**config.mk**
```make
export PLATFORM = ihp-sg13g2
export DESIGN_NAME = fp_pair_frame_ctrl_flat
export DESIGN_NICKNAME = d
export VERILOG_FILES = /design/src/rtl/fp_pair_frame_ctrl_if.sv /design/src/rtl/fp_pair_frame_ctrl.sv /design/src/flat_wrapper.sv
export SDC_FILE = /design/constraint.sdc
export NUM_CORES = 1
export LEC_CHECK = 0
export ABC_AREA = 0
export BUFFER_PORTS_ARGS = -buffer_cell sg13g2_buf_2
export CELL_PAD_IN_SITES_DETAIL_PLACEMENT = 0
export CELL_PAD_IN_SITES_GLOBAL_PLACEMENT = 1
export CORE_UTILIZATION = 48
export DETAILED_ROUTE_END_ITERATION = 10
export GPL_TIMING_DRIVEN = 0
export HOLD_SLACK_MARGIN = 0.05
export PLACE_DENSITY = 0.9
export SLEW_MARGIN = 5
export SYNTH_ARGS = -nofsm -noshare
export SYNTH_HDL_FRONTEND = slang
export SYNTH_SLANG_ARGS = --single-unit
```
**constraint.sdc**
```tcl
create_clock -name clk -period 3 [get_ports clk]
set_input_delay 0.6 -clock clk [delete_from_list [all_inputs] [get_ports clk]]
set_output_delay 0.6 -clock clk [all_outputs]
set_load 0.02 [all_outputs]
```
**src/rtl/fp_pair_frame_ctrl_if.sv**
```systemverilog
// Byte-stream in / operand-pair out handshake bundle for fp_pair_frame_ctrl.
// master = stream source and pair consumer; slave = the frame controller.
interface fp_pair_frame_ctrl_if;
  logic [7:0]  din;
  logic        din_valid;
  logic        din_ready;
  logic [31:0] fp_1;
  logic [31:0] fp_2;
  logic        pair_valid;
  logic        pair_ready;

  modport master (
    output din, din_valid, pair_ready,
    input  din_ready, fp_1, fp_2, pair_valid
  );

  modport slave (
    input  din, din_valid, pair_ready,
    output din_ready, fp_1, fp_2, pair_valid
  );
endinterface

```
**src/rtl/fp_pair_frame_ctrl.sv**
```systemverilog
// Frames a sync byte plus 8 payload bytes into a big-endian FP operand pair, with an inter-byte timeout.
// pair_valid 1 cycle after the last byte edge; din_ready drops while the pair is held awaiting pair_ready.
module fp_pair_frame_ctrl #(
  parameter logic [7:0]  SYNC_BYTE = 8'hA5,
  parameter int unsigned TIMEOUT   = 16,
  parameter int unsigned CNT_W     = 16
) (
  input  logic                 clk,
  input  logic                 reset,
  fp_pair_frame_ctrl_if.slave  bus,
  output logic                 frame_err,
  output logic                 busy,
  output logic [CNT_W-1:0]     pair_cnt
);
  typedef enum logic [1:0] {HUNT, COLLECT, HOLD} state_t;

  localparam int unsigned IDLE_W    = $clog2(TIMEOUT + 2);
  localparam int unsigned IDLE_LAST = (TIMEOUT == 0) ? 0 : TIMEOUT - 1;

  state_t             state_q, state_d;
  logic [31:0]        fp_1_q, fp_1_d;
  logic [31:0]        fp_2_q, fp_2_d;
  logic               pair_valid_q, pair_valid_d;
  logic               frame_err_q, frame_err_d;
  logic               busy_q, busy_d;
  logic [CNT_W-1:0]   pair_cnt_q, pair_cnt_d;
  logic [2:0]         byte_cnt_q, byte_cnt_d;
  logic [IDLE_W-1:0]  idle_q, idle_d;
  logic               din_ready;
  logic               byte_acc;

  assign din_ready = (state_q != HOLD);
  assign byte_acc  = bus.din_valid && din_ready;

  always_comb begin
    state_d      = state_q;
    fp_1_d       = fp_1_q;
    fp_2_d       = fp_2_q;
    pair_cnt_d   = pair_cnt_q;
    byte_cnt_d   = byte_cnt_q;
    idle_d       = idle_q;
    frame_err_d  = 1'b0;
    case (state_q)
      HUNT: begin
        if (byte_acc && bus.din == SYNC_BYTE) begin
          state_d    = COLLECT;
          byte_cnt_d = '0;
          idle_d     = '0;
        end
      end
      COLLECT: begin
        if (byte_acc) begin
          // {fp_1,fp_2} is one 64-bit shift chain; the first payload byte ends up in fp_1[31:24]
          {fp_1_d, fp_2_d} = {fp_1_q[23:0], fp_2_q, bus.din};
          byte_cnt_d       = byte_cnt_q + 1'b1;
          idle_d           = '0;
          if (byte_cnt_q == 3'd7) begin
            state_d    = HOLD;
            byte_cnt_d = '0;
          end
        end else if (TIMEOUT != 0) begin
          if (idle_q == IDLE_W'(IDLE_LAST)) begin
            state_d     = HUNT;
            frame_err_d = 1'b1;
            byte_cnt_d  = '0;
            idle_d      = '0;
          end else begin
            idle_d = idle_q + 1'b1;
          end
        end
      end
      HOLD: begin
        if (bus.pair_ready) begin
          state_d    = HUNT;
          pair_cnt_d = pair_cnt_q + 1'b1;
        end
      end
      default: state_d = HUNT;
    endcase
    pair_valid_d = (state_d == HOLD);
    busy_d       = (state_d != HUNT);
  end

  always_ff @(posedge clk or negedge reset) begin
    if (!reset) begin
      state_q      <= HUNT;
      fp_1_q       <= '0;
      fp_2_q       <= '0;
      pair_valid_q <= 1'b0;
      frame_err_q  <= 1'b0;
      busy_q       <= 1'b0;
      pair_cnt_q   <= '0;
      byte_cnt_q   <= '0;
      idle_q       <= '0;
    end else begin
      state_q      <= state_d;
      fp_1_q       <= fp_1_d;
      fp_2_q       <= fp_2_d;
      pair_valid_q <= pair_valid_d;
      frame_err_q  <= frame_err_d;
      busy_q       <= busy_d;
      pair_cnt_q   <= pair_cnt_d;
      byte_cnt_q   <= byte_cnt_d;
      idle_q       <= idle_d;
    end
  end

  assign bus.din_ready  = din_ready;
  assign bus.fp_1       = fp_1_q;
  assign bus.fp_2       = fp_2_q;
  assign bus.pair_valid = pair_valid_q;
  assign frame_err      = frame_err_q;
  assign busy           = busy_q;
  assign pair_cnt       = pair_cnt_q;
endmodule
```
**src/flat_wrapper.sv**
```systemverilog
// flat-port wrapper written by rule: the top's interface ports become plain ports
module fp_pair_frame_ctrl_flat 
#(
  parameter logic [7:0]  SYNC_BYTE = 8'hA5,
  parameter int unsigned TIMEOUT   = 16,
  parameter int unsigned CNT_W     = 16
)
  (clk, reset, frame_err, busy, pair_cnt, bus_din, bus_din_valid, bus_pair_ready, bus_din_ready, bus_fp_1, bus_fp_2, bus_pair_valid);
  fp_pair_frame_ctrl_if bus_i ();
  input  logic clk;
  input  logic reset;
  output logic frame_err;
  output logic busy;
  output logic [CNT_W-1:0] pair_cnt;
  input wire logic [$bits(bus_i.din)-1:0] bus_din;
  input wire logic [$bits(bus_i.din_valid)-1:0] bus_din_valid;
  input wire logic [$bits(bus_i.pair_ready)-1:0] bus_pair_ready;
  output wire logic [$bits(bus_i.din_ready)-1:0] bus_din_ready;
  output wire logic [$bits(bus_i.fp_1)-1:0] bus_fp_1;
  output wire logic [$bits(bus_i.fp_2)-1:0] bus_fp_2;
  output wire logic [$bits(bus_i.pair_valid)-1:0] bus_pair_valid;
  assign bus_i.din = bus_din;
  assign bus_i.din_valid = bus_din_valid;
  assign bus_i.pair_ready = bus_pair_ready;
  assign bus_din_ready = bus_i.din_ready;
  assign bus_fp_1 = bus_i.fp_1;
  assign bus_fp_2 = bus_i.fp_2;
  assign bus_pair_valid = bus_i.pair_valid;
  fp_pair_frame_ctrl #(.SYNC_BYTE(SYNC_BYTE), .TIMEOUT(TIMEOUT), .CNT_W(CNT_W)) u_core (.clk(clk), .reset(reset), .bus(bus_i), .frame_err(frame_err), .busy(busy), .pair_cnt(pair_cnt));
endmodule
```
## Yosys cells after proc, flatten, opt, wreduce, memory -nomap -nowiden

Cells that the tools add are included.

| cells by class | value |
|---|---|
| reduce and logical (&&, ||, !) cells | 9 |
| eq/ne operators | 9 |
| add/subtract/negate cells | 3 |
| mux-type cells | 18 |

Operator list:

| cell | count |
|---|---|
| $add A16 B1 Y16 const B | 1 |
| $mux W5 | 3 |
| $mux W3 | 4 |
| $mux W2 | 5 |
| $pmux W5 S2 | 1 |
| $eq A8 B8 Y1 const B | 1 |
| $pmux W2 S3 | 1 |
| $pmux W3 S2 | 1 |
| $reduce_and A2 Y1 | 3 |
| $add A5 B1 Y5 const B | 1 |
| $eq A5 B4 Y1 const B | 1 |
| $eq A2 B2 Y1 const B | 2 |
| $reduce_bool A2 Y1 | 2 |
| $add A3 B1 Y3 const B | 1 |
| $eq A3 B3 Y1 const B | 1 |
| $mux W1 | 3 |
| $ne A3 B1 Y1 const B | 1 |
| $reduce_and A3 Y1 | 1 |
| $eq A2 B1 Y1 const B | 1 |
| $logic_and A1 B1 Y1 | 2 |
| $logic_not A2 Y1 | 1 |
| $ne A2 B1 Y1 const B | 1 |
| $ne A2 B2 Y1 const B | 1 |

| storage, ports and cells | value |
|---|---|
| output and inout port bits | 84 |
| word-level logic and storage cells | 48 |
| register bits after elaboration | 93 |
| bits of input ports | 12 |

## Logic depth before layout (Yosys ltp)

Gate-level depths: netlist (run 1).

| logic depth | value |
|---|---|
| depth after elaboration | 6 |
| mapped depth | 7 |
| depth with buffers taken out | 4 |

## Least setup slack after synthesis (run 1)

Ideal clock, no wire load.

| timing | value |
|---|---|
| path type | in2reg |
| start | input port bus_din_valid |
| end | register u_core.fp_1_q[12] (netlist: u_core.bus.fp_1[12]) |
| required time | 2.878 ns |
| slack | 1.518 ns |
| arrival time | 1.359 ns |
| setup time | 0.122 ns |
| path buffers | 3 |
| stages on the path | 6 |
| cells stage by stage | and2_1 > nor2b_1 > buf_2 > buf_2 > buf_2 > mux2_1 |

| on the way | value |
|---|---|
| longest elaborated chain between the ends | 2 |

Ends and longest elaborated chain:

| what | line | source |
|---|---|---|
| start, declared | flat_wrapper.sv:16 | `input wire logic [$bits(bus_i.din_valid)-1:0] bus_din_valid;` |
| $logic_and A1 B1 Y1 | fp_pair_frame_ctrl.sv:33 | `assign byte_acc = bus.din_valid && din_ready;` |
| $reduce_and A2 Y1 (no source line) | -- |  |
| end signal, assigned | fp_pair_frame_ctrl.sv:97 | `fp_1_q <= fp_1_d;` |
| end, declared | fp_pair_frame_ctrl.sv:21 | `logic [31:0] fp_1_q, fp_1_d;` |

Every way passes these cells.
A chain may end at the register's enable or synchronous reset.

## Final worst setup path (run 1)

| timing | value |
|---|---|
| start | register u_core.state_q[0] |
| end | output port bus_din_ready |

| on the way | value |
|---|---|
| longest elaborated chain between the ends | 1 |

Ends and longest elaborated chain:

| what | line | source |
|---|---|---|
| start, declared | fp_pair_frame_ctrl.sv:20 | `state_t state_q, state_d;` |
| start signal, assigned | fp_pair_frame_ctrl.sv:96 | `state_q <= state_d;` |
| $ne A2 B2 Y1 | fp_pair_frame_ctrl.sv:32 | `assign din_ready = (state_q != HOLD);` |
| end, declared | flat_wrapper.sv:18 | `output wire logic [$bits(bus_i.din_ready)-1:0] bus_din_ready;` |

Every way passes these cells.

==> impl_results.md, run 1 <==
* Pre-CTS WS at 1200 ps
* Cts hold-fix bufs at 0
* Leakage power at 0.405 uW
* Worst vdd ir at 3150 uV
* Die X-Extent at 154 um
* Pins over their slew limit at 0
* # Taps at 0
* Max-fanout violation count at 1
* Mean number of vias per cell at 5.84
* Worst slew margin at 89.0%
* Starting density of the core at just under 50%
* Metal4 WL post-DR at 86 um
* Worst-Margin Slew at 275 ps
* Overall power at 2910 uW
* Setup Skew at 7.32 ps
* H-tree depth at 4
* Clk slew on worst S/H paths at roughly 30 ps
* TritonCTS clock tree: done
* Yosys reg bits at 92
* Fin nets at 414
* CP startpoint: u_core.state_q[0]
* Synthesized instance count at 263
* Initial antenna violation count at 0
* Drt pass-1 iters at 5
* CP cell instances: nand2b_2 -> buf_2
* Max Cap Viol at 0
* Hold crit path type: reg2reg
* Final WL at 11,600 um
* Chip height at about 150 um
* Synth cell types at 26
* Overflow after GRT at 0
* Startpoint Class: flop
* Ys Warns at 1
* Clock Root Buffer: buf_4
* # Post-CTS Setup Buffers at 0
* IO Pins at 96
* Outcome: finished with violations
* Proportion of layout cells with a drive suffix above 1 at between 20% and 30%
* Setup TNS at 0 ps
* 1st-iter DRT viols at 80
* Hold Violations, Final at 0
* DP HPWL at a little over 9000 um
* Clock Tree Buf Depth at 2
* Vias post-DR at between 2,000 and 2,500
* WL/cell at 28.8 um
* Post-CTS sizing at 0
* RSZ-0062 raised after global routing: no
* Std cell rows at 31
* Number of global-route vias before repair at 2,697
* Net count after synthesis at 275
* Metal2 WL at 6130 um
* GPL Wtd Cong at 0.516
* # clock sinks at 92
* CP max FO at 6
* Worst R2R Start: u_core.state_q[0]
* Avg Inst Size Synth at 25.7 um^2
* Buffers added on ports at 95
* Final setup margin at 1540 ps
* Worst path top cell family by delay: flip-flops
* Crit path max-delay cell type: dfrbpq_1
* R2R setup slack at 1640 ps
* Synth Cell Area at 6770 um^2
* Pin count of the biggest net entering global routing at 17
* Violated checks: fanout limit
* P per Cell Area at 354 nW/um^2
* Minimum clock period at 1460 ps
* Metal3 routed WL at 5400 um
* Final setup violation count at 0
* First-pass GRT wire length at approximately 18,000 um
* Area of the core at 13,800 um^2
* Seq/Total Area, Yosys at 66.6%
* Crit end category: primary output
* Synth-to-layout area growth at 21.5%
* Clock Latency Late Sink at 340 ps
* Crit-path max cell delay at 210 ps
* Period utilization at 48.5%
* Critical Path AT at 860 ps
* Fmax at 687 MHz
* Diode count at 0
* Routed Antenna Nets at 0
* Die area at 23,600 um^2
* Overall global routing resource usage at 6.98%
* Hold wc startpoint: u_core.idle_q[4]
* Buffers and inverters on the worst path at 1
* CTS buffer count at 17
* CP required at 2400 ps
* Drt drc at 0
* Worst Setup Path Type: reg2out
-- where the power goes --
part	internal [uW]	switching, uW	total [uW]
sequential	1840	78.1	1920
clock	406	288	695
combinational	149	148	298
-- kinds of logic after synthesis --
kind of cell	count (synthesis)	share of synthesized area, %
muxes	66	17.7
AOI/OAI and AO/OA	16	2.47
and+or+nand+nor	59	8.34
xor gates and xnor gates	16	3.43
buffers and inverters	14	1.47
DFF	92	66.6
-- final cells by class --
class,instances,area (um^2)
fill,678,5610
sequential,92,4510
multi-input combinational,157,2160
timing repair buffer,120,1040
clock buffer,17,392
buffer,9,72.6
inverter,5,27.2
clock inverter,4,21.8
-- metal layers --
metal	global-route usage, %	part of all wire [%]	up-vias
Metal5	0	0	-
Metal4	0	0.74	0
Metal3	11.4	46	23
Metal2	17.2	53	1051
Metal1	-	-	1285
-- placed cells by master, fill, tap and decap left out, types with 8 or more instances in the layout --
cell | netlist | final
nor2_1 | 9 | 9
nand4_1 | 8 | 8
buf_8 | 0 | 16
inv_1 | 5 | 9
xnor2_1 | 14 | 14
dfrbpq_1 | 92 | 92
buf_1 | 5 | 30
nand2_1 | 8 | 8
mux2_1 | 66 | 66
buf_2 | 4 | 99
-- worst paths after layout --
| kind | cells after the start | end |
|---|---|---|
| setup / recovery | 2 | bus_din_ready |
| hold / removal | 1 | u_core.idle_q[4] |
| setup reg to reg | 7 | u_core.bus.fp_1[14] |
| hold reg to reg | 1 | u_core.idle_q[4] |
| max in group asynchronous | 4 | u_core.bus.fp_2[18] |
| min in group asynchronous | 2 | u_core.state_q[0] |
-- per-stage QoR --
step	area, um^2	std cells	util, %	hold WS [ps]
floorplan	6770	263	-	265
global placement	7630	358	55.1	272
detailed placement	7810	383	56.5	280
CTS	8220	404	59.4	292
global route	8220	404	59.4	300
finish	8220	404	59.4	290
-- state kept, by name (all words and copies together) (netlist names) --
| register | flops |
|---|---|
| u_core.pair_cnt | 16 |
| u_core.frame_err | 1 |
| u_core.idle_q | 5 |
| u_core.bus.fp_1 | 32 |
| u_core.state_q | 1 |
| u_core.busy | 1 |
| u_core.bus.fp_2 | 32 |
| u_core.byte_cnt_q | 3 |
| u_core.bus.pair_valid | 1 |
-- synth_stat cells --
master | count | area (um^2)
dfrbpq_1 | 92 | 4510
mux2_1 | 66 | 1200
xnor2_1 | 14 | 203
nor2_1 | 9 | 65.3
nand2_1 | 8 | 58.1
nand4_1 | 8 | 87.1
nand3_1 | 7 | 63.5
nor2b_1 | 7 | 63.5
a21oi_1 | 5 | 45.4
buf_1 | 5 | 36.3
inv_1 | 5 | 27.2
nor3_1 | 5 | 45.4
o21ai_1 | 5 | 45.4
a21o_1 | 4 | 50.8
and2_1 | 4 | 36.3
buf_2 | 4 | 36.3
nand2b_1 | 3 | 27.2
and3_1 | 2 | 25.4
and4_1 | 2 | 29.0
xor2_1 | 2 | 29.0
a221oi_1 | 1 | 14.5
a22oi_1 | 1 | 10.8
nand2b_2 | 1 | 14.5
nor4_2 | 1 | 21.8
or3_1 | 1 | 12.7
or4_1 | 1 | 14.5
Note: power is estimated with default switching activity, not from simulation.
==> run 2: changes to the inputs <==
--- a/config.mk
+++ b/config.mk
@@ -9,11 +9,11 @@
 export BUFFER_PORTS_ARGS = -buffer_cell sg13g2_buf_2
 export CELL_PAD_IN_SITES_DETAIL_PLACEMENT = 0
 export CELL_PAD_IN_SITES_GLOBAL_PLACEMENT = 1
-export CORE_UTILIZATION = 48
+export CORE_UTILIZATION = 40
 export DETAILED_ROUTE_END_ITERATION = 10
 export GPL_TIMING_DRIVEN = 0
 export HOLD_SLACK_MARGIN = 0.05
-export PLACE_DENSITY = 0.9
+export PLACE_DENSITY = 0.8
 export SLEW_MARGIN = 5
 export SYNTH_ARGS = -nofsm -noshare
 export SYNTH_HDL_FRONTEND = slang
==> constraint.sdc (replaced) <==
create_clock -name clk -period 1.3 [get_ports clk]
set_input_delay 0.26 -clock clk [delete_from_list [all_inputs] [get_ports clk]]
set_output_delay 0.26 -clock clk [all_outputs]
set_load 0.02 [all_outputs]
==> run 2 against run 1 <==
  * First-iteration DRC count down 24%
  * Via count increased by 0.81%
  * Critical endpoint is now u_core.bus.fp_1[0]
  * Cell count unchanged
  * Flip-flop and latch count did not move
  * Largest cell class unchanged
  * Worst hold slack lost 180 ps
  * Core utilization fell by 9.6 points
  * Wire length increased by 2.8%
  * The flow still finishes with violations (fanout limit)
==> impl_results.md, run 2 (synthesis results as in run 1) <==
* Outcome: finished with violations
* Violated checks: fanout limit
* Placed cell count at between 300 and 400
* Vias post-DR at ~2,400
* Crit path max-delay cell type: buf_1
* Final WL at 11,900 um
* CP cell instances: and2_2 -> nor2b_1 -> buf_2 -> buf_1 -> buf_1 -> mux2_1
* Area of the core at 16,700 um^2
* Worst slew margin at 87.8%
* Startpoint Class: flop
* Final setup violation count at 0
* Overall global routing resource usage at 6.15%
* Std cell rows at 34
* Comb pwr share at 10.4%
* Crit end category: flop
* Synth-to-layout area growth at 22.6%
* Area after DPL at roughly 7800 um^2
* Proportion of layout cells with a drive suffix above 1 at 30.9%
* Overflow after GRT at 0
* Setup Skew at 3.14 ps
* Leakage power at approximately 0.57 uW
* Period utilization at 93.4%
* Diode count at 0
* Clock Power Share at 23.9%
* Max Cap Viol at 0
* Overall power at 6740 uW
* Hold Violations, Final at 0
* CP required at 1510 ps
* Starting density of the core at 40.6%
* First-pass GRT wire length at 18,400 um
* Initial antenna violation count at 0
* Pins over their slew limit at 0
* Worst Setup Path Type: reg2reg
* Fillers at 936
* GPL Wtd Cong at 0.518
* CP startpoint: u_core.state_q[0]
* Die X-Extent at 165 um
* H-tree depth at 4
* Crit-path max cell delay at between 200 and 250 ps
* Reg power frac at between 60 and 70%
* Fin nets at 414
* Most common cell after layout, fill and taps aside: buf_2
* Post-route cell area at 8300 um^2
* Switch Pwr at 1200 uW
* Net Sw Frac at 17.8%
* 1st-iter DRT viols at 61
* Minimum clock period at roughly 1200 ps
* Clock Root Buffer: buf_4
* Clock Latency Late Sink at 330 ps
* IO Pins at 96
* # clock sinks at 92
* WL/cell at 29.6 um
* Fmax at roughly 820 MHz
* Clock Tree Buf Depth at 2
* Buffers added on ports at 95
* Final cell count without fillers at 404
* Pin count of the biggest net entering global routing at 17
* Worst R2R Start: u_core.state_q[0]
* DP HPWL at 9310 um
* P per Cell Area at 812 nW/um^2
* Most common cell on crit path: buf_1
* Critical Path AT at 1420 ps
* CP max FO at 8
* Hold crit path type: in2reg
* Worst-Margin Slew at about 310 ps
* Drt drc at 0
* Number of global-route vias before repair at ~2,700
* Most frequent cells in the layout: buf_2 (98), dfrbpq_1 (91), mux2_1 (66)
* Chip height at 165 um
* Utilization after layout at 49.8%
* Hold wc startpoint: bus_pair_ready
* Die area at 27,200 um^2
* Mean number of vias per cell at approximately 5.9
* RSZ-0062 raised after global routing: no
* Routed Antenna Nets at 0
* Worst vdd ir at slightly below 10,000 uV
* Max-fanout violation count at 1
* TritonCTS clock tree: done
* CTS buffer count at 17
* Cts hold-fix bufs at 0
* Drt pass-1 iters at 4
* # Taps at 0
* Clk slew on worst S/H paths at 30 ps
* Internal at around 5500 uW
run 2: changes by cell type in the layout (fill, tap and decap cells not counted):
cell	delta
buf_1	-5
buf_4	+3
buf_8	+3
and2_1	-1
and2_2	+1
buf_2	-1
dfrbpq_1	-1
dfrbpq_2	+1
run 2: cell type report:
class / count / area, um^2 / area share (%)
Sequential cell: 92 / 4510 / 54.3
Multi-Input combinational cell: 157 / 2160 / 26.1
Timing Repair Buffer: 120 / 1100 / 13.2
Clock buffer: 17 / 392 / 4.72
Buffer: 9 / 88.9 / 1.07
Inverter: 5 / 27.2 / 0.328
Clock inverter: 4 / 21.8 / 0.262
run 2: power groups by stage:
stage               clock network [uW]  registers [uW]  logic (uW)
floorplan                            0            4550         287
global placement                     0            4460         676
detailed placement                   0            4470         700
CTS                               1670            4430         713
global route                      1770            4460         762
finish                            1610            4420         702
run 2: routing by layer:
layer	vias up	routed length [um]	track usage (%)
Metal3	8	5650	10.6
Metal2	1092	6270	14.4
Metal4	0	17	0
Metal1	1278	-	-
Metal5	-	0	0
run 2: final timing paths:
kind | endpoint | depth (start not counted) | slack, ps
worst max-delay path | u_core.bus.fp_1[0] | 6 | 90
worst min-delay path | u_core.bus.pair_valid | 2 | 110
worst max register to register | u_core.bus.fp_1[0] | 6 | 90
worst min register to register | u_core.pair_cnt[15] | 1 | 280
max in group asynchronous | u_core.bus.fp_2[0] | 5 | 260
min in group asynchronous | u_core.bus.fp_1[8] | 2 | 260
run 2: critical path: cells and delay by family (launching register included):
family,cells,cell delay (ps)
flip-flops,1,210
buffers and inverters,3,460
AND/OR/NAND/NOR,2,200
multiplexers,1,220
run 2: timing repair:
item,in CTS,in global routing
pin swaps,0,1
setup buffers,0,1
setup endpoints to repair,28,28
resized for setup,13,3
run 2: per-stage QoR:
stage                     TNS (ps)  hold slack, ps  worst slack (ps)
after detailed placement    -11530             274              -498
final                            0             105              86.0
after CTS                        0            92.0              32.0
after global routing             0            83.8              11.7
after global placement      -33010             271              -364
after floorplan                  0             265               117
==> run 3: changes to the inputs <==
--- a/config.mk
+++ b/config.mk
@@ -14,6 +14,7 @@
 export GPL_TIMING_DRIVEN = 0
 export HOLD_SLACK_MARGIN = 0.05
 export PLACE_DENSITY = 0.8
+export SETUP_SLACK_MARGIN = 0.1
 export SLEW_MARGIN = 5
 export SYNTH_ARGS = -nofsm -noshare
 export SYNTH_HDL_FRONTEND = slang
==> run 3 against run 2 <==
  * The flow still finishes with violations (fanout limit)
  * Combinational power increased by 1%
  * Flip-flop and latch count is the same
  * Worst hold slack got worse by 3.7 ps
  * Wire length up 1.8%
  * Critical path type unchanged
  * First-iteration DRC count down 1.6%
  * Total power grew 0.13%
  * Critical path depth is 1 lower
  * Global-route usage about the same
  * Largest power group unchanged
  * Clock power is essentially flat
==> impl_results.md, run 3 (synthesis results as in run 1) <==
* Placed cell count at 382
* Fillers at 941
* Overall power at 6740 uW
* CP max FO at 8
* Hold Violations, Final at 0
* Crit path max-delay cell type: dfrbpq_1
* CP required at ~1500 ps
* Clock Latency Late Sink at 330 ps
* Drt pass-1 iters at 3
* P per Cell Area at ~800 nW/um^2
* Worst path top cell family by delay: simple AND/OR/NAND/NOR gates
* Max-fanout violation count at 1
* DP HPWL at 9310 um
* Worst-Margin Slew at slightly above 300 ps
* Proportion of layout cells with a drive suffix above 1 at roughly 31%
* Hold crit path type: in2reg
* Buffers and inverters on the worst path at 1
* Max Cap Viol at 0
* Drt drc at 0
* Clk slew on worst S/H paths at 40 ps
* Period utilization at 93.2%
* TritonCTS clock tree: done
* CTS buffer count at 17
* Vias post-DR at 2,414
* Fin nets at between 400 and 500
* Most common cell on crit path: nand4_1
* Number of global-route vias before repair at around 2,700
* Chip height at 165 um
* Crit-path max cell delay at 230 ps
* Minimum clock period at approximately 1200 ps
* Std cell rows at 34
* Violated checks: fanout limit
* Buffers added on ports at 95
* CP cell instances: nand4_1 -> nor4_2 -> buf_4 -> nand4_1 -> xnor2_1
* Die X-Extent at 165 um
* Pin count of the biggest net entering global routing at 17
* Setup Skew at 3.64 ps
* Synth-to-layout area growth at 24.0%
* Most frequent cells in the layout: buf_2 (100), dfrbpq_1 (91), mux2_1 (66)
* Crit end category: flop
* Final cell count without fillers at between 400 and 500
* Starting density of the core at 40.6%
* Critical Path AT at 1420 ps
* Pins over their slew limit at 0
* Fmax at 826 MHz
* Clock Tree Buf Depth at 2
* WL/cell at 29.5 um
* Die area at between 20,000 and 30,000 um^2
* Diode count at 0
* Leakage power at around 0.57 uW
* 1st-iter DRT viols at 60
* Area of the core at 16,700 um^2
* Initial antenna violation count at 0
* Final setup violation count at 0
* Most common cell after layout, fill and taps aside: buf_2
* # clock sinks at 92
* Worst vdd ir at 9700 uV
* Overall global routing resource usage at 6.19%
* Final WL at 12,200 um
* Clock Root Buffer: buf_4
* Startpoint Class: flop
* First-pass GRT wire length at between 15,000 and 20,000 um
* GPL Wtd Cong at 0.518
* Worst slew margin at between 80 and 90%
* # Taps at 0
* Worst Setup Path Type: reg2reg
* H-tree depth at 4
* RSZ-0062 raised after global routing: yes
* Cts hold-fix bufs at 0
* Outcome: finished with violations
* Overflow after GRT at 0
* IO Pins at 96
* Routed Antenna Nets at 0
* Mean number of vias per cell at between 5 and 6
==> run 3: worst paths after layout <==
check / from / endpoint / slack (ps) / cells past startpoint
setup / recovery: u_core.pair_cnt[2] / u_core.pair_cnt[14] / 90 / 5
hold / removal: bus_pair_ready / u_core.bus.pair_valid / 100 / 2
setup reg to reg: u_core.pair_cnt[2] / u_core.pair_cnt[14] / 90 / 5
hold reg to reg: u_core.pair_cnt[15] / u_core.pair_cnt[15] / 280 / 1
max in group asynchronous: reset / u_core.bus.fp_2[0] / 250 / 5
min in group asynchronous: reset / u_core.bus.fp_1[8] / 260 / 2
==> run 3: per-layer routing <==
layer	up-vias	wire length (um)	global-route usage, %
Metal4	0	7	0
Metal3	2	5680	10.6
Metal1	1293	-	-
Metal5	-	0	0
Metal2	1119	6470	14.6
==> run 3: final cells by class <==
class                           count  area [um^2]  area share (%)
Timing Repair Buffer              128         1180            14.1
Clock inverter                      4         21.8           0.259
Buffer                              9         99.8            1.19
Sequential cell                    92         4510            53.7
Multi-Input combinational cell    157         2160            25.8
Clock buffer                       17          392            4.67
Inverter                            5         27.2           0.324
==> run 3: timing repair <==
action                     CTS  global route
gates resized for setup     19             5
pin swaps                    1             3
setup endpoints to repair   61            48
setup buffers                2             7
==> run 3: through the flow <==
step / utilization, % / setup TNS (ps) / hold slack [ps] / area [um^2] / setup WS [ps]
finish: 50.4 / 0 / 101 / 8390 / 89.0
global placement: 45.8 / -33010 / 271 / 7630 / -364
detailed placement: 46.9 / -11530 / 274 / 7800 / -498
global route: 50.4 / 0 / 82.4 / 8390 / 27.4
CTS: 50.0 / 0 / 92.0 / 8320 / 103
floorplan: - / 0 / 265 / 6770 / 117
==> run 3: power breakdown <==
| part | switching (uW) | internal [uW] |
|---|---|---|
| sequential | 174 | 4250 |
| clock | 674 | 936 |
| combinational | 350 | 362 |
| total | 1200 | 5540 |
